`src/rtl/spi_txn_arbiter.sv`:
```
// spi_txn_arbiter: round-robin arbiter sharing one SPI master
// among three requesters, with per-transaction timeout.
module spi_txn_arbiter #(
    parameter int TIMEOUT = 40
) (
    input  logic        clk,
    input  logic        rst,
    input  logic [2:0]  req,
    input  logic [15:0] tx_data0,
    input  logic [15:0] tx_data1,
    input  logic [15:0] tx_data2,
    output logic [2:0]  gnt,
    output logic [2:0]  done,
    output logic        err,
    output logic [15:0] rx_data,
    output logic [2:0]  cs_sel,
    output logic [15:0] m_data,
    input  logic        m_done,
    input  logic [15:0] m_rx
);

    typedef enum logic [1:0] {
        IDLE,
        BUSY,
        RESP
    } state_t;

    localparam logic [7:0] TMAX = 8'(TIMEOUT - 1);

    state_t      state;
    state_t      state_nx;
    logic [1:0]  win;
    logic [1:0]  win_nx;
    logic [1:0]  last;
    logic [1:0]  last_nx;
    logic [7:0]  timer;
    logic [7:0]  timer_nx;
    logic [2:0]  gnt_nx;
    logic [2:0]  done_nx;
    logic        err_nx;
    logic [15:0] rx_nx;
    logic [15:0] md_nx;
    logic [1:0]  pick;
    logic [2:0]  oh_pick;
    logic [15:0] tx_pick;

    // Slave select is the grant itself, so it is never live outside BUSY.
    assign cs_sel = gnt;

    // Round-robin pick: search starts one past the last served index.
    always_comb begin
        pick = 2'd0;
        unique case (last)
            2'd0:    pick = req[1] ? 2'd1 : (req[2] ? 2'd2 : 2'd0);
            2'd1:    pick = req[2] ? 2'd2 : (req[0] ? 2'd0 : 2'd1);
            default: pick = req[0] ? 2'd0 : (req[1] ? 2'd1 : 2'd2);
        endcase
    end

    // Decode the winner into a one-hot grant and its write word.
    always_comb begin
        oh_pick = 3'b001 << pick;
        unique case (pick)
            2'd0:    tx_pick = tx_data0;
            2'd1:    tx_pick = tx_data1;
            default: tx_pick = tx_data2;
        endcase
    end

    // Next state and next register values; m_done beats the timeout.
    always_comb begin
        state_nx = state;
        win_nx   = win;
        last_nx  = last;
        timer_nx = timer;
        gnt_nx   = gnt;
        done_nx  = 3'b000;
        err_nx   = 1'b0;
        rx_nx    = rx_data;
        md_nx    = m_data;
        unique case (state)
            IDLE: begin
                gnt_nx = 3'b000;
                if (|req) begin
                    state_nx = BUSY;
                    win_nx   = pick;
                    gnt_nx   = oh_pick;
                    md_nx    = tx_pick;
                    timer_nx = 8'd0;
                end
            end
            BUSY: begin
                timer_nx = timer + 8'd1;
                if (m_done) begin
                    rx_nx    = m_rx;
                    done_nx  = gnt;
                    gnt_nx   = 3'b000;
                    state_nx = RESP;
                end else if (timer == TMAX) begin
                    rx_nx    = 16'h0000;
                    err_nx   = 1'b1;
                    done_nx  = gnt;
                    gnt_nx   = 3'b000;
                    state_nx = RESP;
                end
            end
            default: begin
                gnt_nx   = 3'b000;
                last_nx  = win;
                state_nx = IDLE;
            end
        endcase
    end

    // State register.
    always_ff @(posedge clk) begin
        if (rst) begin
            state <= IDLE;
        end else begin
            state <= state_nx;
        end
    end

    // Registered outputs and arbitration bookkeeping.
    always_ff @(posedge clk) begin
        if (rst) begin
            gnt     <= 3'b000;
            done    <= 3'b000;
            err     <= 1'b0;
            rx_data <= 16'h0000;
            m_data  <= 16'h0000;
            timer   <= 8'd0;
            last    <= 2'd2;
            win     <= 2'd0;
        end else begin
            gnt     <= gnt_nx;
            done    <= done_nx;
            err     <= err_nx;
            rx_data <= rx_nx;
            m_data  <= md_nx;
            timer   <= timer_nx;
            last    <= last_nx;
            win     <= win_nx;
        end
    end

endmodule

```
`config.mk`:
```
export PLATFORM = ihp-sg13g2
export DESIGN_NAME = spi_txn_arbiter
export DESIGN_NICKNAME = d
export VERILOG_FILES = /design/src/rtl/spi_txn_arbiter.sv
export SDC_FILE = /design/constraint.sdc
export NUM_CORES = 1
export LEC_CHECK = 0
export ABC_AREA = 1
export BUFFER_PORTS_ARGS = -buffer_cell sg13g2_buf_2
export CAP_MARGIN = 20
export CORE_MARGIN = 18
export CORE_UTILIZATION = 51
export DETAILED_ROUTE_END_ITERATION = 16
export PLACE_DENSITY = 0.93
export SETUP_SLACK_MARGIN = 0.3
export SLEW_MARGIN = 20
export SYNTH_ARGS = -nofsm -noshare
export SYNTH_HDL_FRONTEND = slang
export SYNTH_SLANG_ARGS = --single-unit
```
`constraint.sdc`:
```
create_clock -name clk -period 1.4 [get_ports clk]
set_input_delay 0.28 -clock clk [delete_from_list [all_inputs] [get_ports clk]]
set_output_delay 0.28 -clock clk [all_outputs]
set_load 0.02 [all_outputs]
```
[Word level (Yosys, flattened, before mapping)]
Index checks and enable logic that the tools add are counted.
Operators by class
  add/subtract/negate cells: 1
  eq/ne operators: 6
  shifts and indexed selects: 1
  mux-type cells: 23
  bitwise logic cells: 1
  reduce and logical (&&, ||, !) cells: 13
Operator list (number)
  2-to-1 mux 16 bit: 2
  case mux 16 bit (2 select lines): 1
  2-to-1 mux 2 bit: 8
  case mux 8 bit (2 select lines): 1
  2-to-1 mux 3 bit: 5
  adder 8 x 1 -> 8 bit (second input constant): 1
  == test 8 x 6 -> 1 bit (second input constant): 1
  2-to-1 mux 8 bit: 1
  case mux 2 bit (2 select lines): 2
  AND reduction 2 bit: 4
  == test 2 x 1 -> 1 bit (second input constant): 3
  logical NOT 2 bit: 3
  case mux 3 bit (2 select lines): 1
  OR reduction 3 bit: 2
  nonzero test 2 bit: 2
  OR reduction 2 bit: 2
  inequality test 3 bit (second input constant): 1
  << shifter 1 x 2 -> 3 bit (first input constant): 1
  2-to-1 mux 1 bit: 2
  inequality test 2 bit (second input constant): 1
  NOT 1 bit: 1
Word-level totals
  flip-flop bits (word level): 53
  output and inout port bits: 42

[Logic depth before layout (Yosys ltp)]
Gate-level depths: netlist (run 1).
  word-level depth: 6
  mapped depth: 11
  depth with buffers taken out: 10

[Worst setup path after synthesis (run 1)]
No wires, ideal clock.
  kind: in2reg
  start point: input port req[2]
  end point: register m_data[10]
  arrival: 0.935 ns
  path slack: 0.343 ns
  cell stages on the path: 10
  cell sequence: inv_1 nor2_1 nand2_1 nand2_2 inv_2 nand3_1 buf_2 nor3_1 nor2_1 nor2_1
On the way
  longest elaborated chain between the ends: 5
RTL lines
  start: declaration: RTL line 8  | input logic [2:0] req,
  2-to-1 mux 2 bit (2 in series): RTL line 54  | 2'd0: pick = req[1] ? 2'd1 : (req[2] ? 2'd2 : 2'd0);
  case mux 2 bit (2 select lines): RTL line 53  | unique case (last)
  == test 2 x 1 -> 1 bit / logical NOT 2 bit (equally long branches): RTL line 63  | unique case (pick)
  case mux 16 bit (2 select lines): RTL line 63
  end signal: assignment: RTL line 140  | m_data <= md_nx;
  end: declaration: RTL line 17  | output logic [15:0] m_data,
Several ways; a longest one is shown, not always the timed one.
A chain may end at the register's enable or synchronous reset.

[Final worst setup path (run 1)]
  start point: register state[0]
  end point: register m_data[12]
On the way
  longest elaborated chain between the ends: 2
RTL lines
  start: declaration: RTL line 30  | state_t state;
  start signal: assignment: RTL line 120  | state <= state_nx;
  logical NOT 2 bit: RTL line 81  | unique case (state)
  AND reduction 2 bit (no source line)
Every way passes these cells.

==> results of run 1 <==
-- layer usage --
layer	vias to the layer above	GRT usage	wire length, um
Metal1	1596	-	-
Metal2	1454	0.251	7850
Metal3	191	0.120	4790
Metal4	0	0.00407	1180
Metal5	-	0	0
-- placed cells by master, fill, tap and decap left out, types with 20 or more instances in the layout --
cell type	instances
buf_2	119
nand2_1	58
tiehi	53
dfrbpq_1	48
nor2_1	38
inv_1	32
a21oi_1	32
nand3_1	28
buf_1	28
nor2b_1	26
buf_4	20
-- power breakdown --
group          switching, uW  total [uW]  internal [uW]
logic                    351         636            285
registers               38.4        2190           2160
clock network            323         567            244
total                    713        3400           2690
-- sequential cells by signal, indices dropped and copies added (netlist names) --
| register | flops |
|---|---|
| m_data | 16 |
| rx_data | 16 |
| timer | 8 |
| cs_sel | 3 |
| done | 3 |
| last | 2 |
| state | 2 |
| win | 2 |
| err | 1 |
-- timing repair --
item | CTS | global route
setup buffers | 3 | 19
endpoints found under the setup margin | 38 | 40
resized for setup | 21 | 51
pin swaps | 3 | 11
-- cells in the mapped netlist --
cell	number	area (um2)
nand2_1	62	450
dfrbpq_1	53	2600
nor2_1	39	283
a21oi_1	34	308
inv_1	32	174
nor2b_1	31	281
nand3_1	28	254
nor3_1	20	181
nand4_1	16	174
buf_1	13	94.3
o21ai_1	8	72.6
buf_2	6	54.4
and2_1	4	36.3
inv_2	4	29.0
nand2_2	4	43.5
nor2_2	3	32.7
buf_4	2	29.0
nor4_1	2	21.8
a21oi_2	1	14.5
nor3_2	1	16.3
tiehi	1	7.26
-- worst max-delay path by stage --
stage,end,cells after the start
2_1_floorplan,m_data[10]$_SDFFE_PP0P_,10
3_3_place_gp,m_data[10]$_SDFFE_PP0P_,11
3_5_place_dp,m_data[15]$_SDFFE_PP0P_,11
4_1_cts,m_data[8]$_SDFFE_PP0P_,11
5_1_grt,m_data[3]$_SDFFE_PP0P_,11
6_report,m_data[12]$_SDFFE_PP0P_,9
-- worst reg2reg max path, stage by stage (launching register included) --
cell	delay, ns
dfrbpq_1	0.20
inv_4	0.04
nand2_2	0.06
nor2_2	0.16
buf_8	0.13
buf_8	0.08
nand2_1	0.05
o21ai_1	0.06
a21oi_1	0.11
a21oi_1	0.11
-- metrics by stage --
stage / std cells / setup WS [ns] / TNS (ns) / hold slack (ns)
after floorplan: 416 / 0.343 / 0 / 0.262
after global placement: 539 / 0.0949 / 0 / 0.276
after detailed placement: 539 / -0.0314 / -0.0314 / 0.279
after CTS: 554 / 0.301 / 0 / 0.192
after global routing: 573 / 0.194 / 0 / 0.196
final: 573 / 0.246 / 0 / 0.211
-- cell families after synthesis --
logic type | after synthesis
and+or+nand+nor | 210
buffers and inverters | 57
DFF | 53
AOI/OAI and AO/OA | 43
other | 1
-- final cells by class --
class | instances | area share
Multi-Input combinational cell | 253 | 0.314
Sequential cell | 53 | 0.358
Inverter | 36 | 0.0311
Tie cell | 53 | 0.0528
Timing Repair Buffer | 166 | 0.224
Clock inverter | 3 | 0.00224
Clock buffer | 9 | 0.0179
==> impl_metrics.env, run 1 <==
export IMPL_status="complete, no violations"
export IMPL_critical_path_cell_chain="inv_4, nand2_2, nor2_2, buf_8, buf_8, nand2_1, o21ai_1, a21oi_1, a21oi_1"
export IMPL_die_width_um=137
export IMPL_crit_path_end_kind="register"
export IMPL_rrSetupSlack_ns=0.25
export IMPL_worstMarginPinSlew_ns=0.275
export IMPL_path_clk_slew_ns=0.05
export IMPL_drtIter0Drc=397
export IMPL_r2r_start="state[0]$_SDFFE_PP0P_"
export IMPL_setup_violations=0
export IMPL_avgRoutedWirePerCell_um=24.1
export IMPL_grt_pass1_wl_um=18800
export IMPL_gp_congestion=0.548
export IMPL_antenna_found_initial=0
export IMPL_wl_um=13800
export IMPL_num_antenna_cells=0
export IMPL_drc_errors=0
export IMPL_grt_pass1_vias=2956
export IMPL_tritoncts="done"
export IMPL_drive_gt1_frac=0.332
export IMPL_gr_total_overflow=0
export IMPL_final_cell_area_um2=7280
export IMPL_post_route_min_period_ns=1.15
export IMPL_dr_pass1_iters=4
export IMPL_cpPeakStageDelay_ns=0.20
export IMPL_syn_avg_cell_area_um2=14.2
export IMPL_synth_compound_area_frac=0.0767
export IMPL_hold_buffers=0
export IMPL_fmax_mhz=867
export IMPL_period_share=0.824
export IMPL_yosysWarnings=1
export IMPL_io_pins=112
export IMPL_h_tree_depth=3
export IMPL_placed_area_um2=6620
export IMPL_taps=0
export IMPL_cts_path_max_buffers=2
export IMPL_r2r_end="m_data[12]$_SDFFE_PP0P_"
export IMPL_ys_ff_latch=53
export IMPL_clock_sinks=53
export IMPL_synth_seq_area_share=0.504
export IMPL_vias=3241
export IMPL_startpoint_type="register"
export IMPL_p_per_area_nw_per_um2=466
export IMPL_multi_input_area_um2=2290
export IMPL_hold_violations=0
export IMPL_hold_depth=2
export IMPL_totalPowerFinal_uw=3400
export IMPL_synth_cell_types=21
export IMPL_final_util=0.742
export IMPL_worstPathRequired_ns=1.49
export IMPL_arrival_ns=1.25
export IMPL_final_fill_count=444
export IMPL_clk_latency_ns=0.23
export IMPL_die_h_um=137
export IMPL_crit_start="state[0]$_SDFFE_PP0P_"
export IMPL_grt_setup_unrepaired="yes"
export IMPL_floorplan_initialDensity=0.525
export IMPL_cts_made_buffers=9
export IMPL_synth_simple_area_share=0.344
export IMPL_cp_slowest_cell="dfrbpq_1"
export IMPL_seq_area_um2=2610
export IMPL_io_buffers=111
export IMPL_slew_headroom=0.890
export IMPL_netlist_instances=364
export IMPL_grt_max_degree=9
export IMPL_critical_path_class="reg -> reg"
export IMPL_synth_comb_area_leader="simple AND/OR/NAND/NOR gates"
export IMPL_worst_hold_path_endpoint="rx_data[0]$_SDFFE_PP0P_"
export IMPL_total_leakage_power_uw=0.207
export IMPL_yosys_area_share_xor_xnor=0
export IMPL_vias_per_cell=5.66
export IMPL_core_um2=9810
export IMPL_skew_ns=0.00747
export IMPL_critPathTopFamily="compound AO/OA/AOI/OAI gates"
export IMPL_critPathBufInv=3
export IMPL_root_buffer="buf_4"
export IMPL_synth_mux_area_frac=0
export IMPL_hp_start="rst"
export IMPL_drv_fanout=0
export IMPL_area_growth_pct=41.3
export IMPL_track_usage=0.0897
export IMPL_slew_viol_final=0
export IMPL_postRouteAntennaNets=0
export IMPL_die_area_um2=18600
export IMPL_ir_drop_v=0.00579
export IMPL_r2r_cells=9
export IMPL_cap_violations=0
export IMPL_syn_cell_area_um2=5150
export IMPL_cp_max_fo=8
export IMPL_worstHoldPathType="in -> reg"
export IMPL_fin_nets=642
export IMPL_dp_hpwl_um=10400
export IMPL_rows=26
No activity file was read; power rests on OpenSTA's default activity.
==> run 2, diff against run 1 <==
CORE_UTILIZATION = 46   (was 51)
PLACE_DENSITY = 0.89   (was 0.93)
clock period = 0.95 ns   (was 1.4 ns; I/O delays follow)
==> run 2 against run 1 <==
  * The run now ends with negative setup slack unresolved
  * Clock skew increased by 0.0049 ns
  * First-iteration DRC count increased by 34%
  * Fmax decreased by 6.7%
  * Sequential share of layout area decreased by 6.9 points
  * Core utilization increased by 12 points
  * Non-clock buffer count increased by 82
==> impl_metrics.env, run 2 (synthesis results as in run 1) <==
export IMPL_io_pins=112
export IMPL_p_per_area_nw_per_um2=619
export IMPL_ir_drop_v=0.00712
export IMPL_worstHoldPathType="in -> reg"
export IMPL_status="finished, violations left"
export IMPL_preCtsSetupSlack_ns=-0.167
export IMPL_taps=0
export IMPL_fin_nets=724
export IMPL_critical_path_class="reg -> reg"
export IMPL_crit_path_end_kind="register"
export IMPL_startpoint_type="register"
export IMPL_period_share=1.30
export IMPL_rows=27
export IMPL_gp_congestion=0.546
export IMPL_root_buffer="buf_4"
export IMPL_grt_max_degree=9
export IMPL_clock_sinks=53
export IMPL_failed_checks="negative setup slack"
export IMPL_die_h_um=142
export IMPL_setup_violations=49
export IMPL_fin_cells=658
export IMPL_r2r_end="m_data[15]$_SDFFE_PP0P_"
export IMPL_worst_hold_path_endpoint="err$_SDFF_PP0_"
export IMPL_grt_pass1_wl_um=24100
export IMPL_drc_errors=0
export IMPL_cp_max_fo=5
export IMPL_reg_top3="m_data x16, rx_data x16, timer x8"
export IMPL_final_common_cell="buf_1"
export IMPL_area_growth_pct=79.9
export IMPL_skew_ns=0.0123
export IMPL_clk_latency_ns=0.24
export IMPL_worstPathRequired_ns=1.05
export IMPL_hold_buffers=0
export IMPL_cap_violations=0
export IMPL_whs_ns=0.112
export IMPL_dp_hpwl_um=10300
export IMPL_drv_fanout=0
export IMPL_grt_setup_unrepaired="yes"
export IMPL_grt_pass1_vias=3480
export IMPL_slew_viol_final=0
export IMPL_most_common_layout_cells="buf_1, buf_2, buf_8, tiehi, dfrbpq_2"
export IMPL_hp_start="m_done"
export IMPL_tns_ns=-6.71
export IMPL_arrival_ns=1.34
export IMPL_dr_pass1_iters=6
export IMPL_h_tree_depth=3
export IMPL_total_leakage_power_uw=0.210
export IMPL_path_clk_slew_ns=0.06
export IMPL_wl_um=20400
export IMPL_post_route_min_period_ns=1.24
export IMPL_cts_path_max_buffers=2
export IMPL_gr_total_overflow=0
export IMPL_drtIter0Drc=530
export IMPL_cp_slowest_cell="dfrbpq_1"
export IMPL_r2r_start="state[0]$_SDFFE_PP0P_"
export IMPL_core_um2=10800
export IMPL_worstMarginPinSlew_ns=0.190
export IMPL_fmax_mhz=809
export IMPL_io_buffers=111
export IMPL_vias=4043
export IMPL_avgRoutedWirePerCell_um=31.0
export IMPL_num_antenna_cells=0
export IMPL_antenna_found_initial=0
export IMPL_postRouteAntennaNets=0
export IMPL_final_util=0.860
export IMPL_track_usage=0.108
export IMPL_tritoncts="done"
export IMPL_vias_per_cell=6.14
export IMPL_r2r_cells=11
export IMPL_placed_cells=581
export IMPL_floorplan_initialDensity=0.478
export IMPL_hold_violations=0
export IMPL_cpPeakStageDelay_ns=0.20
export IMPL_die_area_um2=20100
export IMPL_fin_ws_ns=-0.286
export IMPL_critical_path_cell_chain="inv_2, nand2_2, nor2_2, nand2_2, buf_4, buf_8, nor2b_1, nor2b_1, nand2_1, nor2_1, nor2_1"
export IMPL_rrSetupSlack_ns=-0.29
export IMPL_slew_headroom=0.924
export IMPL_die_width_um=142
export IMPL_drive_gt1_frac=0.483
export IMPL_hold_depth=2
export IMPL_cts_made_buffers=9
==> run 2: changes by cell type in the layout (fill, tap and decap cells not counted), sizes merged <==
cell / before / now
buf: 175 / 260
==> run 2: how the worst max path moves through the flow <==
stage	startpoint	end	depth (start not counted)
5_1_grt	state[0]$_SDFFE_PP0P_	m_data[15]$_SDFFE_PP0P_	11
6_report	state[0]$_SDFFE_PP0P_	m_data[15]$_SDFFE_PP0P_	11
3_3_place_gp	req[2]	m_data[4]$_SDFFE_PP0P_	10
4_1_cts	state[1]$_SDFFE_PP0P_	m_data[6]$_SDFFE_PP0P_	10
3_5_place_dp	req[1]	m_data[6]$_SDFFE_PP0P_	9
2_1_floorplan	state[1]$_SDFFE_PP0P_	m_data[11]$_SDFFE_PP0P_	10
==> run 2: through the flow <==
stage	cell area (um2)	total power, uW
final	9270	5740
after global routing	9270	5910
after CTS	8540	5330
after detailed placement	7140	4110
after global placement	7140	4080
after floorplan	5780	3760
==> run 2: area by class of cell <==
cell class	count	area, um2
clock inverters	3	16.3
tie cells	53	385
fillers	301	1500
multi-input cells	253	2610
repair buffers	248	3190
inverters	36	240
clock buffers	12	152
flip-flops and latches	53	2680
==> run 2: report_power, final <==
group,internal (uW),total (uW),switching [uW]
combinational,772,1480,709
sequential,3200,3290,84.4
clock,397,973,576
total,4370,5740,1370
==> run 2: critical path: cells and delay by family (launching register included) <==
family,cells,cell delay [ns]
simple gates,8,0.64
buf+inv,3,0.25
flops,1,0.20
==> run 2: timing repair <==
| item | in CTS | in global routing |
|---|---|---|
| setup buffers | 31 | 31 |
| gates resized for setup | 125 | 93 |
| hold endpoints to repair | 0 | 0 |
| setup endpoints to repair | 93 | 93 |
| pin swaps | 41 | 47 |
==> run 2: per-layer routing <==
metal	up-vias	GRT usage	wire length (um)
Metal3	359	0.139	7070
Metal1	1752	-	-
Metal4	5	0.00813	2740
Metal2	1927	0.307	10600
Metal5	-	0	28
==> run 3, diff against run 2 <==
ABC_AREA = unset   (was 1)
RECOVER_POWER = 100   (was unset)
==> run 3 against run 2 <==
  * The flow still finishes with violations (negative setup slack)
  * Count of clock-buffer cells in the layout up 1
  * Hold slack better by 0.0018 ns
  * Clock skew down 0.0029 ns
  * Synthesized cell count fell by 18%
  * Clock power shrank 3.9%
  * Wire length shrank 14%
  * Core utilization is 6.5 points lower
  * Setup slack better by 0.14 ns
  * Final cell count shrank 12%
  * Largest power group unchanged
  * Highest routed layer unchanged
==> impl_metrics.env, run 3 <==
export IMPL_status="finished, violations left"
export IMPL_failed_checks="negative setup slack"
export IMPL_synth_seq_area_share=0.507
export IMPL_p_sw_frac=0.205
export IMPL_io_buffers=111
export IMPL_area_growth_pct=66.7
export IMPL_postRouteAntennaNets=0
export IMPL_grt_pass1_wl_um=22600
export IMPL_total_leakage_power_uw=0.237
export IMPL_avgRoutedWirePerCell_um=30.5
export IMPL_worstMarginPinSlew_ns=0.190
export IMPL_slew_headroom=0.924
export IMPL_wl_um=17700
export IMPL_num_antenna_cells=0
export IMPL_period_share=1.15
export IMPL_synth_common_cells="dfrbpq_1, nand2_1, inv_1, and2_1, nand3_1"
export IMPL_die_h_um=141
export IMPL_reg_top3="m_data x16, rx_data x16, timer x8"
export IMPL_arrival_ns=1.21
export IMPL_vias_per_cell=6.03
export IMPL_fin_ws_ns=-0.147
export IMPL_floorplan_initialDensity=0.477
export IMPL_pwr_share_comb=0.203
export IMPL_h_tree_depth=3
export IMPL_syn_cell_area_um2=5120
export IMPL_slew_viol_final=0
export IMPL_io_pins=112
export IMPL_rows=27
export IMPL_cts_made_buffers=9
export IMPL_gr_total_overflow=0
export IMPL_yosysTopAreaCell="dfrbpq_1"
export IMPL_crit_path_end_kind="register"
export IMPL_yosysMostFrequentCell="dfrbpq_1"
export IMPL_post_route_min_period_ns=1.10
export IMPL_yosysWarnings=1
export IMPL_synth_cell_types=33
export IMPL_dp_hpwl_um=10300
export IMPL_skew_ns=0.00945
export IMPL_drv_fanout=0
export IMPL_clk_latency_ns=0.24
export IMPL_fin_nets=645
export IMPL_cap_violations=0
export IMPL_syn_avg_cell_area_um2=17.2
export IMPL_hold_violations=0
export IMPL_cp_max_fo=8
export IMPL_grt_max_degree=9
export IMPL_netlist_instances=298
export IMPL_totalPowerFinal_uw=5310
export IMPL_whs_ns=0.113
export IMPL_ir_drop_v=0.00506
export IMPL_die_area_um2=20000
export IMPL_dr_pass1_iters=4
export IMPL_cts_path_max_buffers=2
export IMPL_drtIter0Drc=286
export IMPL_clock_sinks=53
export IMPL_path_clk_slew_ns=0.06
export IMPL_cp_slowest_cell="dfrbpq_2"
export IMPL_final_util=0.796
export IMPL_setup_violations=46
export IMPL_synth_top_area_share=0.507
export IMPL_drive_gt1_frac=0.419
export IMPL_cpPeakStageDelay_ns=0.23
export IMPL_critical_path_class="reg -> reg"
export IMPL_vias=3497
export IMPL_die_width_um=141
export IMPL_gp_congestion=0.474
export IMPL_p_clk_frac=0.176
export IMPL_ys_flop_type="dfrbpq_1"
export IMPL_critical_path_cell_chain="buf_2, nor3_2, nand2_2, buf_8, or4_1, nand4_1"
export IMPL_grt_pass1_vias=3112
export IMPL_ys_ff_latch=53
export IMPL_fmax_mhz=911
export IMPL_worstPathRequired_ns=1.06
export IMPL_core_um2=10700
export IMPL_seq_power_share=0.620
export IMPL_worstHoldPathType="in -> reg"
export IMPL_drc_errors=0
export IMPL_taps=0
export IMPL_p_switching_uw=1090
export IMPL_internal_power_uw=4220
export IMPL_final_common_cell="buf_2"
export IMPL_root_buffer="buf_4"
export IMPL_p_per_area_nw_per_um2=622
export IMPL_antenna_found_initial=0
export IMPL_startpoint_type="register"
export IMPL_tritoncts="done"
export IMPL_synthTopCellsByArea="dfrbpq_1, or4_1, a21o_1"
export IMPL_track_usage=0.102
export IMPL_most_common_layout_cells="buf_2, buf_1, buf_8, tiehi, dfrbpq_2"
export IMPL_grt_setup_unrepaired="yes"
run 3: kinds of logic after synthesis:
| logic type | Yosys count | share of synthesized area |
|---|---|---|
| xor+xnor | 4 | 0.0113 |
| other cells | 1 | 0.00142 |
| flops | 53 | 0.507 |
| simple gates | 159 | 0.319 |
| buf+inv | 43 | 0.0737 |
| mux | 1 | 0.00354 |
| compound gates | 37 | 0.0833 |
run 3: what timing repair did:
action | 4_1_cts | 5_1_grt
pin swaps | 60 | 36
setup endpoints to repair | 95 | 95
gates resized for setup | 103 | 32
hold buffers | 0 | 0
setup buffers | 41 | 21
run 3: final timing paths:
kind                    startpoint                     end  slack [ns]  depth (start not counted)
min reg2reg    win[0]$_SDFFE_PP0P_    last[0]$_SDFFE_PP0N_        0.32                          2
min                         m_done          err$_SDFF_PP0_        0.11                          2
max reg2reg  state[0]$_SDFFE_PP0P_  m_data[6]$_SDFFE_PP0P_       -0.15                          6
max          state[0]$_SDFFE_PP0P_  m_data[6]$_SDFFE_PP0P_       -0.15                          6
run 3: per-stage QoR:
step	setup slack, ns	cell area (um2)	TNS (ns)	cells
detailed placement	-0.160	6860	-2.96	502
global route	-0.192	8530	-5.64	580
finish	-0.147	8530	-3.81	580
CTS	-0.0733	8200	-0.816	559
global placement	-0.0716	6860	-0.894	502
floorplan	0.00340	5670	0	350
run 3: worst max-delay path: cells and delay by family (launching register included):
| family | cells | cell delay (ns) |
|---|---|---|
| flip-flops | 1 | 0.23 |
| AND/OR/NAND/NOR | 4 | 0.52 |
| buffers and inverters | 2 | 0.22 |
run 3: area by class of cell:
cell class	instances	area, um2
Inverter	23	125
Multi-Input combinational cell	201	2260
Clock inverter	3	16.3
Clock buffer	13	160
Timing Repair Buffer	234	2920
Tie cell	53	385
Sequential cell	53	2670
Fill cell	362	2190
run 3: power groups by stage:
stage	clock, uW	combinational [uW]	sequential [uW]
after floorplan	0	322	3330
after global placement	0	656	3270
after detailed placement	0	673	3280
after CTS	929	940	3280
after global routing	1020	1140	3300
final	935	1080	3290
run 3: per-layer routing:
metal,GRT usage,routed length (um),share of wire
Metal2,0.295,9740,0.55
Metal3,0.127,6030,0.34
Metal4,0.00796,1890,0.11
Metal5,0,5,0.00028
